`config.mk`:
```
export PLATFORM = asap7
export DESIGN_NAME = decode_hazard_controller
export DESIGN_NICKNAME = d
export VERILOG_FILES = /design/src/rtl/decode_hazard_controller.sv
export SDC_FILE = /design/constraint.sdc
export NUM_CORES = 1
export LEC_CHECK = 0
export ABC_AREA = 1
export BUFFER_PORTS_ARGS = -buffer_cell BUFx3_ASAP7_75t_R
export CAP_MARGIN = 20
export CORE_AREA = 1 1 18.3 18.5
export CORNER = WC
export CTS_CLUSTER_DIAMETER = 50
export DETAILED_ROUTE_END_ITERATION = 7
export DIE_AREA = 0 0 19.3 19.5
export PLACE_DENSITY = 0.71
export SYNTH_ARGS = -nofsm -noshare
export SYNTH_HDL_FRONTEND = slang
export SYNTH_SLANG_ARGS = --single-unit
```
`constraint.sdc`:
```
# times in ps, capacitances in fF
create_clock -name clk -period 1150 [get_ports clk]
set_input_delay 172.5 -clock clk [delete_from_list [all_inputs] [get_ports clk]]
set_output_delay 172.5 -clock clk [all_outputs]
set_load 1 [all_outputs]
```
`src/rtl/decode_hazard_controller.sv`:
```
`default_nettype none
// ============================================================================
// Module   : decode_hazard_controller
// Brief    : ID-stage scoreboard. Tracks in-flight destinations with latency
//            countdowns, stalls on RAW/WAW/full and drives branch forwarding.
//            It also sequences the flush that follows a taken branch.
//            Optional: HAZARD_STATS_EN adds a saturating stall_cycles counter.
// Revision : 1.0 - initial release
// ============================================================================
module decode_hazard_controller #(
  parameter int REG_W        = 7,
  parameter int DEPTH        = 8,
  parameter int LAT_W        = 3,
  parameter int MAX_LAT      = 7,
  parameter int FLUSH_CYCLES = 1
) (
  input  logic                         clk,
  input  logic                         reset,
  input  logic                         id_valid,
  input  logic [REG_W-1:0]             id_ra,
  input  logic [REG_W-1:0]             id_rb,
  input  logic [REG_W-1:0]             id_rc,
  input  logic                         id_uses_ra,
  input  logic                         id_uses_rb,
  input  logic                         id_uses_rc,
  input  logic                         id_is_branch,
  input  logic                         id_writes_rt,
  input  logic [REG_W-1:0]             id_rt,
  input  logic [LAT_W-1:0]             id_latency,
  input  logic                         branch_result,
  output logic                         stall,
  output logic                         flush,
  output logic                         issue,
  output logic [1:0]                   branch_fwd_sel,
  output logic [$clog2(DEPTH+1)-1:0]   inflight_count
`ifdef HAZARD_STATS_EN
  ,
  output logic [15:0]                  stall_cycles
`endif
);

  localparam int              CNT_W     = $clog2(DEPTH + 1);
  localparam int              FC_W      = $clog2(FLUSH_CYCLES + 1);
  localparam logic [LAT_W:0]  MAX_LAT_X = (LAT_W + 1)'(MAX_LAT);
  localparam logic [LAT_W-1:0] LAT_ONE  = LAT_W'(1);

  typedef enum logic [0:0] {
    ST_RUN   = 1'b0,
    ST_FLUSH = 1'b1
  } state_t;

  state_t             state_q, state_d;
  logic [FC_W-1:0]    fcnt_q, fcnt_d;
  logic [DEPTH-1:0]   valid_q, valid_d;
  logic [REG_W-1:0]   reg_q [DEPTH];
  logic [REG_W-1:0]   reg_d [DEPTH];
  logic [LAT_W-1:0]   rem_q [DEPTH];
  logic [LAT_W-1:0]   rem_d [DEPTH];
  logic [CNT_W-1:0]   inflight_q, inflight_d;

  logic               lat_legal;
  logic [LAT_W-1:0]   lat_eff;
  logic               raw_hit, waw_hit, free_found, hazard;
  logic [1:0]         fwd_hit;
  logic [DEPTH-1:0]   alloc_oh;

  always_comb begin
    lat_legal  = (id_latency != '0) && ({1'b0, id_latency} <= MAX_LAT_X);
    lat_eff    = lat_legal ? id_latency : LAT_ONE;
    raw_hit    = 1'b0;
    waw_hit    = 1'b0;
    fwd_hit    = 2'b00;
    free_found = 1'b0;
    alloc_oh   = '0;
    for (int i = 0; i < DEPTH; i++) begin
      if (valid_q[i]) begin
        // rem==1 means the value is already on the memory-stage bus
        if (rem_q[i] != LAT_ONE) begin
          if ((id_uses_ra && reg_q[i] == id_ra) ||
              (id_uses_rb && reg_q[i] == id_rb) ||
              (id_uses_rc && reg_q[i] == id_rc))
            raw_hit = 1'b1;
        end else begin
          if (id_uses_ra && reg_q[i] == id_ra) fwd_hit[0] = 1'b1;
          if (id_uses_rb && reg_q[i] == id_rb) fwd_hit[1] = 1'b1;
        end
        if (reg_q[i] == id_rt && rem_q[i] > lat_eff) waw_hit = 1'b1;
      end
      // an entry retiring on this edge is free for a same-edge allocation
      if (!free_found && (!valid_q[i] || rem_q[i] == LAT_ONE)) begin
        free_found  = 1'b1;
        alloc_oh[i] = 1'b1;
      end
    end
    hazard = raw_hit || (id_writes_rt && (waw_hit || !free_found));
  end

  always_comb begin
    stall          = (state_q == ST_RUN) && id_valid && hazard;
    issue          = (state_q == ST_RUN) && id_valid && !hazard;
    flush          = (state_q == ST_FLUSH);
    branch_fwd_sel = (issue && id_is_branch) ? fwd_hit : 2'b00;
    inflight_count = inflight_q;
  end

  always_comb begin
    valid_d    = '0;
    inflight_d = '0;
    for (int i = 0; i < DEPTH; i++) begin
      valid_d[i] = valid_q[i] && (rem_q[i] != LAT_ONE);
      reg_d[i]   = reg_q[i];
      rem_d[i]   = valid_q[i] ? (rem_q[i] - LAT_ONE) : rem_q[i];
      if (issue && id_writes_rt && alloc_oh[i]) begin
        valid_d[i] = 1'b1;
        reg_d[i]   = id_rt;
        rem_d[i]   = lat_eff;
      end
      inflight_d = inflight_d + CNT_W'(valid_d[i]);
    end
  end

  always_comb begin
    state_d = state_q;
    fcnt_d  = fcnt_q;
    case (state_q)
      ST_RUN: begin
        if (issue && id_is_branch && branch_result) begin
          state_d = ST_FLUSH;
          fcnt_d  = FC_W'(FLUSH_CYCLES);
        end
      end
      ST_FLUSH: begin
        if (fcnt_q == FC_W'(1)) state_d = ST_RUN;
        else                    fcnt_d  = fcnt_q - FC_W'(1);
      end
      default: state_d = ST_RUN;
    endcase
  end

  always_ff @(posedge clk or negedge reset) begin
    if (!reset) begin
      state_q    <= ST_RUN;
      fcnt_q     <= '0;
      valid_q    <= '0;
      inflight_q <= '0;
      for (int i = 0; i < DEPTH; i++) begin
        reg_q[i] <= '0;
        rem_q[i] <= '0;
      end
    end else begin
      state_q    <= state_d;
      fcnt_q     <= fcnt_d;
      valid_q    <= valid_d;
      inflight_q <= inflight_d;
      for (int i = 0; i < DEPTH; i++) begin
        reg_q[i] <= reg_d[i];
        rem_q[i] <= rem_d[i];
      end
    end
  end

`ifdef HAZARD_STATS_EN
  logic [15:0] stall_cycles_q, stall_cycles_d;

  always_comb begin
    stall_cycles_d = stall_cycles_q;
    if (stall && stall_cycles_q != 16'hFFFF) stall_cycles_d = stall_cycles_q + 16'd1;
  end

  always_ff @(posedge clk or negedge reset) begin
    if (!reset) stall_cycles_q <= '0;
    else        stall_cycles_q <= stall_cycles_d;
  end

  assign stall_cycles = stall_cycles_q;
`endif

  // illegal latencies are clamped to 1 above; flag them in simulation
  a_lat_legal: assert property (@(posedge clk) disable iff (!reset)
                                (issue && id_writes_rt) |-> lat_legal);

endmodule
`default_nettype wire

```
==> results of run 1 <==
[area by class of cell]
cell class	instances	area, sq um	share of cell area, %
clock buffer	13	1.677	1.083
clock inverter	3	0.2770	0.1790
inverter	98	4.505	2.910
multi-input combinational	866	100.0	64.60
sequential	94	35.63	23.02
tap	128	3.732	2.411
tie	94	4.112	2.656
timing repair buffer	56	4.855	3.136
[worst max path at each step]
stage,startpoint,end,slack [ps],cells after the start
5_1_grt,rem_q[23],inflight_count[3],21,19
3_5_place_dp,id_rb[0],inflight_count[3],24,23
2_1_floorplan,id_ra[0],inflight_count[3],113,23
3_3_place_gp,id_ra[0],inflight_count[3],38,23
4_1_cts,rem_q[23],inflight_count[3],77,19
6_report,rem_q[23],inflight_count[3],76,19
[sequential cells by signal, indices dropped and copies added, names as in the netlist]
register        flops
rem_q              24
valid_q             8
flush               1
fcnt_q              1
inflight_count      4
reg_q              56
[per-layer routing]
metal  vias up  part of all wire, %  wire length (um)
M1        3675                    -                 -
M2        5838                   40              1430
M3         616                   47              1659
M4          45                   11               406
M5           0                  1.4                49
M6           0                    0                 0
M7           -                    0                 0
[per-stage QoR]
stage / cell area, sq um / power [W]
finish: 154.8 / 0.0004750
global route: 154.8 / 0.0004925
CTS: 154.8 / 0.0004748
detailed placement: 152.8 / 0.0004257
global placement: 152.8 / 0.0004235
floorplan: 151.7 / 0.0004002
[report_power, final]
| part | switching [W] | internal [W] | total (W) |
|---|---|---|---|
| combinational | 0.000122 | 0.000147 | 0.000270 |
| clock | 0.0000270 | 0.0000225 | 0.0000496 |
| sequential | 0.0000523 | 0.000102 | 0.000155 |
[logic make-up after synthesis]
| group | Yosys count | share of synthesized area [%] |
|---|---|---|
| other | 1 | 0.02963 |
| AO/OA/AOI/OAI | 235 | 17.88 |
| AND/OR/NAND/NOR | 433 | 28.22 |
| adder cells (fa/ha/maj) | 4 | 0.5530 |
| XOR/XNOR | 194 | 21.07 |
| flip-flops | 94 | 24.14 |
| buffers and inverters | 184 | 8.098 |
[cells in the mapped netlist, types with 2 or more instances]
master,number,area (sq um)
AND2x2,22,1.925
AND3x1,17,1.487
AND4x1,8,0.8165
AND5x1,5,0.5832
AO21x1,62,5.424
AO221x1,4,0.5832
AO22x1,4,0.5249
AO32x1,3,0.3499
AOI211x1,3,0.5249
AOI21x1,35,4.082
AOI22x1,20,2.916
BUFx12f,2,0.5249
BUFx2,53,3.864
BUFx3,21,1.837
BUFx4f,8,0.9331
BUFx6f,2,0.2916
DFFASRHQNx1,94,35.63
FAx1,4,0.8165
INVx1,92,4.024
INVx2,3,0.1750
NAND2x1,191,16.71
NAND2x2,11,1.604
NAND3x1,15,2.406
NAND3x2,2,0.5832
NOR2x1,135,11.81
NOR2x2,9,1.312
NOR3x1,9,1.443
OA211x2,5,0.5832
OA21x2,41,4.184
OA22x2,2,0.2916
OAI21x1,42,4.899
OAI22x1,14,2.041
OR3x1,7,0.6124
XNOR2x2,37,5.934
XOR2x2,157,25.18
==> key figures, run 1 <==
Run status
  – Outcome: complete, no violations

Setup path
  – Crit path DAT: between 1000 and 1500 ps
  – Critical R2R Capture: inflight_count[3]
  – CP Buf/Inv Count: 3
  – R2R depth: 19
  – Kind of critical path: reg2reg
  – Required time worst endpoint: 1227 ps
  – Crit-path cells: AND2x2 -> AO21x1 -> INVx1 -> OAI21x1 -> NAND2x1 -> NOR2x1 -> NAND2x1 -> NOR2x2 -> NAND2x1 -> NOR2x2 -> NAND2x1 -> NAND2x1 -> FAx1 -> INVx1 -> FAx1 -> INVx1 -> FAx1 -> AOI21x1 -> AND4x1
  – Flop-to-flop setup slack: 76 ps
  – CP endpoint kind: register
  – Worst Setup Start Kind: register
  – CP max stage cell: DFFASRHQNx1
  – Cell mode on critical path: NAND2x1
  – CP delay by family, top: simple AND/OR/NAND/NOR gates
  – CP peak stage delay: around 130 ps
  – Reg-to-reg startpoint: rem_q[23]
  – CP max FO: 5

Synth
  – Yosys cell types: 41
  – Mapped cell area: 147.6 sq um
  – Syn. warnings: 1
  – Syn Area/Cell: roughly 0.13 sq um
  – Synthesis-stage register bit count: 94
  – Cell count after synthesis: between 1000 and 1500
  – Register area share after synthesis: 24.14%
  – Asr flop ratio synth: 100.0%
  – Ys flop type: DFFASRHQNx1

Timing
  – Setup Total Neg Slack: 0 ps
  – Minimum clock period after layout: 1074 ps
  – Setup violations, final: 0
  – Max Slew Vio Count: 0
  – Actual slew at the worst max-slew pin: approximately 220 ps
  – Relative slew slack: 30.33%
  – Final period utilization: about 93%
  – Hold WS: 98.05 ps
  – Highest Clock Rate: 0.9311 GHz
  – PnR worst setup slack: 75.98 ps
  – RSZ-0062 raised after global routing: false
  – Worst Clk Skew: between 9 and 10 ps
  – Hold Vio Cnt, Final: 0

Clocking
  – Clock buffer depth: 2
  – Cts repair resizes: 0
  – Clock sinks: 94
  – Post-CTS Hold Fix Bufs: 0
  – CTS Buf Count: 9
  – CTS tree: done
  – CTS root buffer: BUFx4
  – Clk slew on worst S/H paths: about 41 ps
  – Setup Buffers After CTS: 0
  – Skew-Pair Late Insertion Delay: 103 ps
  – H-Tree Level Count: 3

Layout
  – Most frequent cells in the layout: 191 x NAND2x1, 157 x XOR2x2, 135 x NOR2x1
  – Fin util: 52.00%
  – Ant diodes: 0
  – Post-Layout Cell Count: 1352
  – Synth-to-layout area growth: 4.849%
  – Fillcell total: roughly 1600
  – Most common cell after layout, fill and taps aside: NAND2x1
  – Share of post-route cells with drive strength above 1: between 20% and 30%
  – Final nets: ~1300

Flow run
  – Max cap viols: 0

GRT
  – Vias in the first global route: 8842
  – Most used routing layer: M2
  – M4 usage: 3.077%
  – GRT Overall Usage: 11.55%
  – M3 usage in global routing: 22.17%
  – First-pass GRT wire length: 5.242 mm
  – Remaining Overflow, GRT: 0
  – Grt M2 use: 29.42%
  – Largest net degree at the start of global routing: 54

Place
  – DP Cell Count: 1336
  – Pre-CTS setup slack: 24.02 ps
  – Placer Congestion: 0.6217
  – Post-DP HPWL: 2.648 mm
  – PortBufs: 48

Die
  – Die ar.: 376.4 sq um
  – Die X: ~19 um
  – IO Pins: 49
  – Initial Util: 49.60%
  – Core area: 297.7 sq um
  – Die Y-Extent: 19.50 um
  – Num rows: 64

Route
  – Final ANT Viol Nets: 0
  – WL per Instance: between 2 and 3 um
  – DRT Wirelength: around 3.5 mm
  – Vias per cell: around 7.5
  – Number of DRC markers in iteration 0: 149
  – Post-route DRC: 0
  – Drt first pass iters: 4
  – Via count: 10174

Power
  – Power density cells: 3068 nW/um^2
  – VDD IR-drop max: 806.1 uV
  – Leak pwr: 1464 nW

Min path
  – Worst min-delay path class: in2async
No activity file was read; power rests on OpenSTA's default activity.
==> run 2: changes to the inputs <==
--- a/config.mk
+++ b/config.mk
@@ -8,12 +8,13 @@
 export ABC_AREA = 1
 export BUFFER_PORTS_ARGS = -buffer_cell BUFx3_ASAP7_75t_R
 export CAP_MARGIN = 20
-export CORE_AREA = 1 1 18.3 18.5
+export CORE_AREA = 1 1 16.8 20.2
 export CORNER = WC
 export CTS_CLUSTER_DIAMETER = 50
 export DETAILED_ROUTE_END_ITERATION = 7
-export DIE_AREA = 0 0 19.3 19.5
-export PLACE_DENSITY = 0.71
+export DIE_AREA = 0 0 17.8 21.2
+export PLACE_DENSITY = 0.7
+export RECOVER_POWER = 100
 export SYNTH_ARGS = -nofsm -noshare
 export SYNTH_HDL_FRONTEND = slang
 export SYNTH_SLANG_ARGS = --single-unit
==> run 2 against run 1 <==
  * Combinational power barely moved
  * Register-to-register slack improved by 24 ps
  * Worst setup slack improved by 24 ps
  * Highest routed layer unchanged
  * The flow now finishes with violations (max-slew violations)
  * Cell area down 0.36%
  * Core utilization fell by 0.25 points
==> key figures, run 2 (synthesis gave the netlist of run 1 again) <==
Timing
  – Actual slew at the worst max-slew pin: 460.2 ps (+237.2 ps)
  – Setup Total Neg Slack: 0 ps (unchanged)
  – Setup violations, final: 0 (unchanged)
  – Hold Vio Cnt, Final: 0 (unchanged)
  – Highest Clock Rate: 0.9520 GHz (+2.2%)
  – Minimum clock period after layout: 1050 ps (-23.57 ps)
  – Max Slew Vio Count: 65 (+65)
  – Final period utilization: 91.34% (-2.0 points)
  – RSZ-0062 raised after global routing: false
  – Worst Clk Skew: 8.570 ps (-0.7641 ps)
  – Relative slew slack: -43.81% (-74 points)

Power
  – Pwr Total: 0.0004704 W (-0.97%)
  – Power density cells: 3049 nW/um^2 (-0.62%)
  – Leak pwr: 1437 nW (-1.8%)
  – VDD IR-drop max: 1409 uV (+75%)

Setup path
  – CP peak stage delay: 150 ps (+16 ps)
  – CP max FO: 7 (+2)
  – CP Buf/Inv Count: 2 (-1)
  – Crit-path cells: INVx1 -> NAND2x1 -> NAND3x1 -> NOR2x1 -> NAND2x1 -> NAND2x1 -> OAI21x1 -> NAND2x1 -> NOR2x1 -> NAND2x1 -> NOR2x2 -> NAND3x1 -> NOR2x1 -> NAND2x1 -> NAND2x1 -> FAx1 -> INVx1 -> FAx1 -> AOI21x1 -> AND4x1
  – Cell mode on critical path: NAND2x1
  – CP max stage cell: DFFASRHQNx1
  – Kind of critical path: reg2reg
  – Required time worst endpoint: 1226 ps (about the same)
  – CP delay by family, top: simple AND/OR/NAND/NOR gates
  – CP endpoint kind: register
  – Worst Setup Start Kind: register
  – Crit path DAT: 1127 ps (-24 ps)

Layout
  – Post-Layout Cell Count: 1367 (+1.1%)
  – Most frequent cells in the layout: 195 x NAND2x1, 157 x XOR2x2, 142 x NOR2x1
  – Most common cell after layout, fill and taps aside: NAND2x1
  – Most flops, register: reg_q
  – Reg area: 35.63 sq um (unchanged)
  – Max FFs per register: 56 (unchanged)
  – Largest regs: reg_q: 56 flops, rem_q: 24 flops, valid_q: 8 flops
  – Fillcell total: 1585 (-1.7%)
  – Final nets: 1266 (+0.24%)
  – Share of post-route cells with drive strength above 1: 28.93% (-0.97 points)
  – Area of the multi-input gates: 99.10 sq um (-0.90%)
  – Ant diodes: 0 (unchanged)
  – Synth-to-layout area growth: 4.474%
  – Final instance area: 154.2 sq um (-0.36%)
  – Fin util: 51.76% (-0.25 points)

Die
  – Num rows: 70 (+9.4%)
  – Die ar.: 377.4 sq um (+0.27%)
  – Initial Util: 49.54% (-0.058 points)
  – IO Pins: 49 (unchanged)
  – Core area: 298.0 sq um (+0.12%)
  – Die X: 17.80 um (-7.8%)
  – Die Y-Extent: 21.20 um (+8.7%)

Route
  – Wire length on M4: 390 um (-3.9%)
  – Via count: 10147 (-0.27%)
  – Final ANT Viol Nets: 0 (unchanged)
  – DRT Wirelength: 3.515 mm (-0.87%)
  – Number of DRC markers in iteration 0: 247 (+66%)
  – Drt first pass iters: 4 (unchanged)
  – Post-route DRC: 0 (unchanged)
  – Vias per cell: 7.423 (-1.4%)
  – M2 WL: 1.340 mm (-6.3%)
  – WL M3: 1.746 mm (+5.2%)
  – WL per Instance: 2.571 um (-2.0%)

GRT
  – Remaining Overflow, GRT: 0 (unchanged)
  – GRT Overall Usage: 11.25% (-0.29 points)
  – Vias in the first global route: 9006 (+1.9%)
  – First-pass GRT wire length: 5.242 mm (unchanged)
  – Largest net degree at the start of global routing: 65 (+20%)

Run status
  – Violations in the final reports: max-slew violations
  – Outcome: complete, but fails checks

Clocking
  – CTS root buffer: BUFx4
  – CTS tree: done
  – Clk slew on worst S/H paths: 47 ps (+6 ps)
  – Setup Buffers After CTS: 0 (unchanged)
  – Skew-Pair Late Insertion Delay: 102 ps (about the same)
  – Post-CTS Hold Fix Bufs: 0 (unchanged)
  – Clock buffer depth: 2 (unchanged)
  – Cts repair resizes: 0 (unchanged)
  – Clock sinks: 94 (unchanged)
  – CTS Buf Count: 9 (unchanged)
  – H-Tree Level Count: 3 (unchanged)

Place
  – Placer Congestion: 0.6017 (-3.2%)
  – Post-DP HPWL: 2.632 mm (-0.61%)
  – DP Cell Count: 1351 (+1.1%)
  – Placed Area: 153.4 sq um (+0.34%)
  – PortBufs: 48 (unchanged)

Min path
  – Worst min-delay path class: reg2reg

Flow run
  – Max cap viols: 0 (unchanged)
[run 2: changes by cell type in the layout (fill, tap and decap cells not counted), sizes merged]
cell     delta
CKINVDC     +1
BUF         +1
INV         +1
[run 2: path summary, 6_finish.rpt]
check                      startpoint           endpoint  slack, ps  cells past startpoint
setup / recovery            reg_q[42]  inflight_count[3]        100                     20
max in group asynchronous       reset          reg_q[43]        706                      2
hold / removal                 fcnt_q              flush        105                      1
min in group asynchronous       reset           rem_q[4]        170                      1
setup reg to reg            reg_q[42]  inflight_count[3]        100                     20
hold reg to reg                fcnt_q              flush        105                      1
[run 2: routing by layer]
| layer | up-vias | share of wire [%] | GRT usage (%) |
|---|---|---|---|
| M2 | 5824 | 38 | 27.02 |
| M6 | 0 | 0 | 0 |
| M3 | 603 | 50 | 23.15 |
| M4 | 36 | 11 | 2.913 |
| M7 | - | 0 | 0 |
| M5 | 0 | 1.1 | 1.580 |
| M1 | 3684 | - | - |
[run 2: worst register-to-register path: stages (launching register included)]
cell	delay (ps)
DFFASRHQNx1	150
INVx1	55
NAND2x1	42
NAND3x1	23
NOR2x1	21
NAND2x1	17
NAND2x1	18
OAI21x1	19
NAND2x1	28
NOR2x1	25
NAND2x1	40
NOR2x2	31
NAND3x1	62
NOR2x1	54
NAND2x1	67
NAND2x1	50
FAx1	73
INVx1	27
FAx1	107
AOI21x1	61
AND4x1	57
[run 2: cell type report]
class | instances | area share, %
Sequential cell | 94 | 23.10
Tap cell | 140 | 2.647
Clock buffer | 11 | 0.8224
Timing Repair Buffer | 59 | 3.157
Multi-Input combinational cell | 866 | 64.25
Tie cell | 94 | 2.666
Clock inverter | 5 | 0.4537
Inverter | 98 | 2.902
[run 2: power breakdown]
group	switching [W]	total (W)	internal (W)
sequential	0.0000519	0.000155	0.000102
combinational	0.000121	0.000269	0.000146
clock	0.0000292	0.0000471	0.0000179
[run 2: per-stage QoR]
| stage | setup slack [ps] | hold WS [ps] |
|---|---|---|
| finish | 99.55 | 104.9 |
| global route | 51.12 | 106.4 |
| CTS | 102.6 | 104.8 |
| detailed placement | 33.67 | 104.8 |
| global placement | 41.02 | 105.2 |
| floorplan | 112.7 | 100.5 |
==> run 3: changes to the inputs <==
--- a/config.mk
+++ b/config.mk
@@ -14,7 +14,6 @@
 export DETAILED_ROUTE_END_ITERATION = 7
 export DIE_AREA = 0 0 17.8 21.2
 export PLACE_DENSITY = 0.7
-export RECOVER_POWER = 100
 export SYNTH_ARGS = -nofsm -noshare
 export SYNTH_HDL_FRONTEND = slang
 export SYNTH_SLANG_ARGS = --single-unit
==> run 3 against run 2 <==
  * The flow now finishes without violations
  * Combinational power about the same
  * Largest cell class unchanged
  * Critical path depth increased by 2
  * Routed wire length decreased by 0.11%
  * Critical endpoint unchanged
  * Highest routed layer unchanged
==> key figures, run 3 (synthesis gave the netlist of run 1 again) <==
Run status
  – Outcome: complete, no violations

Layout
  – Synth-to-layout area growth: 5.214%
  – Most common cell after layout, fill and taps aside: NAND2x1
  – Most frequent cells in the layout: 191 x NAND2x1, 157 x XOR2x2, 135 x NOR2x1
  – Fillcell total: 1561 (-1.5%)
  – Largest regs: reg_q: 56 flops, rem_q: 24 flops, valid_q: 8 flops
  – Most flops, register: reg_q
  – Max FFs per register: 56 (unchanged)
  – Final nets: 1266 (unchanged)
  – Share of post-route cells with drive strength above 1: 30.07% (+1.1 points)
  – Ant diodes: 0 (unchanged)

Die
  – Num rows: 70 (unchanged)
  – IO Pins: 49 (unchanged)
  – Die ar.: 377.4 sq um (unchanged)
  – Die Y-Extent: 21.20 um (unchanged)
  – Core area: 298.0 sq um (unchanged)
  – Initial Util: 49.54% (unchanged)
  – Die X: 17.80 um (unchanged)

Route
  – Post-route DRC: 0 (unchanged)
  – WL per Instance: 2.568 um (-0.11%)
  – DRT Wirelength: 3.511 mm (-0.11%)
  – Final ANT Viol Nets: 0 (unchanged)
  – Number of DRC markers in iteration 0: 209 (-15%)
  – Drt first pass iters: 4 (unchanged)
  – Via count: 10203 (+0.55%)
  – Vias per cell: 7.464 (+0.55%)

Timing
  – Minimum clock period after layout: 1053 ps (+2.212 ps)
  – Setup Total Neg Slack: 0 ps (unchanged)
  – Setup violations, final: 0 (unchanged)
  – Highest Clock Rate: 0.9500 GHz (-0.21%)
  – Actual slew at the worst max-slew pin: 257.4 ps (-202.8 ps)
  – Final period utilization: 91.54% (+0.19 points)
  – RSZ-0062 raised after global routing: false
  – Relative slew slack: 19.56% (+63 points)
  – Worst Clk Skew: 8.685 ps (+0.1156 ps)
  – Hold Vio Cnt, Final: 0 (unchanged)
  – Max Slew Vio Count: 0 (-100%)

Clocking
  – Clock buffer depth: 2 (unchanged)
  – Skew-Pair Late Insertion Delay: 102 ps (about the same)
  – Clock sinks: 94 (unchanged)
  – Post-CTS Hold Fix Bufs: 0 (unchanged)
  – CTS tree: done
  – H-Tree Level Count: 3 (unchanged)
  – CTS Buf Count: 9 (unchanged)
  – Clk slew on worst S/H paths: 49 ps (about the same)
  – Setup Buffers After CTS: 0 (unchanged)
  – Cts repair resizes: 0 (unchanged)
  – CTS root buffer: BUFx4

Setup path
  – Crit path depth: 22 (+10%)
  – Critical R2R Capture: inflight_count[3]
  – CP max stage cell: DFFASRHQNx1
  – Flop-to-flop setup slack: 97 ps (-2 ps)
  – Worst Setup Start Kind: register
  – CP endpoint: inflight_count[3]
  – CP peak stage delay: 151 ps (about the same)
  – Crit-path cells: INVx1 -> NAND2x1 -> NAND3x1 -> NOR2x1 -> NAND2x1 -> NAND2x1 -> OAI21x1 -> NAND2x1 -> NOR2x1 -> NAND2x1 -> NOR2x2 -> NAND2x1 -> NOR2x2 -> NAND2x2 -> NAND2x1 -> FAx1 -> INVx1 -> FAx1 -> INVx1 -> FAx1 -> AOI21x1 -> AND4x1
  – CP endpoint kind: register
  – CP Launch Point: reg_q[42]
  – Cell mode on critical path: NAND2x1
  – R2R depth: 22 (+10%)
  – Kind of critical path: reg2reg
  – CP delay by family, top: simple AND/OR/NAND/NOR gates
  – Required time worst endpoint: 1226 ps (about the same)
  – CP Buf/Inv Count: 3 (+1)
  – Reg-to-reg startpoint: reg_q[42]
  – CP max FO: 7 (unchanged)
  – Crit path DAT: 1129 ps (+2 ps)

Place
  – Post-DP HPWL: 2.632 mm (unchanged)
  – PortBufs: 48 (unchanged)
  – Placer Congestion: 0.6017 (unchanged)

Power
  – Power density cells: 3038 nW/um^2 (-0.38%)
  – Pwr Total: 0.0004719 W (+0.33%)
  – VDD IR-drop max: 1407 uV (-0.15%)
  – Leak pwr: 1462 nW (+1.7%)

Flow run
  – Max cap viols: 0 (unchanged)

GRT
  – GRT Overall Usage: 11.25% (unchanged)
  – Remaining Overflow, GRT: 0 (unchanged)
  – First-pass GRT wire length: 5.242 mm (unchanged)
  – Largest net degree at the start of global routing: 65 (unchanged)
  – Vias in the first global route: 9006 (unchanged)

Min path
  – Worst min-delay path class: reg2reg
-- run 3: metal layers --
metal	part of all wire (%)	track usage, %	wire [um]	up-vias
M7	0	0	0	-
M1	-	-	-	3681
M5	1.0	1.580	35	0
M4	11	2.913	393	32
M6	0	0	0	0
M3	50	23.15	1752	639
M2	38	27.02	1329	5851
-- run 3: worst min-delay path by stage --
stage	startpoint	to	cells after the start
after floorplan	fcnt_q	flush	1
after detailed placement	fcnt_q	flush	1
after CTS	fcnt_q	flush	1
after global routing	fcnt_q	flush	1
after global placement	fcnt_q	flush	1
final	fcnt_q	flush	1
-- run 3: area by class of cell --
| cell class | count | area, sq um | share of cell area (%) |
|---|---|---|---|
| Tap cell | 140 | 4.082 | 2.628 |
| Timing Repair Buffer | 59 | 5.030 | 3.238 |
| Tie cell | 94 | 4.112 | 2.647 |
| Sequential cell | 94 | 35.63 | 22.94 |
| Clock inverter | 5 | 0.6998 | 0.4505 |
| Clock buffer | 11 | 1.268 | 0.8166 |
| Multi-Input combinational cell | 866 | 100.0 | 64.38 |
| Inverter | 98 | 4.505 | 2.900 |
-- run 3: power by group --
group          switching, W  internal (W)
Sequential        0.0000520      0.000102
Combinational      0.000122      0.000147
Clock             0.0000294     0.0000179
Total              0.000203      0.000267
-- run 3: per-stage QoR --
| step | util (%) | setup slack [ps] | instance area (sq um) | instances | hold slack [ps] |
|---|---|---|---|---|---|
| 6_report | 52.12 | 97.34 | 155.3 | 1367 | 105.1 |
| 5_1_grt | 52.12 | 44.08 | 155.3 | 1367 | 106.4 |
| 4_1_cts | 52.12 | 102.6 | 155.3 | 1367 | 104.8 |
| 3_5_place_dp | 51.46 | 33.67 | 153.4 | 1351 | 104.8 |
| 3_3_place_gp | 51.46 | 41.02 | 153.4 | 1351 | 105.2 |
| 2_1_floorplan | - | 112.7 | 151.7 | 1238 | 100.5 |
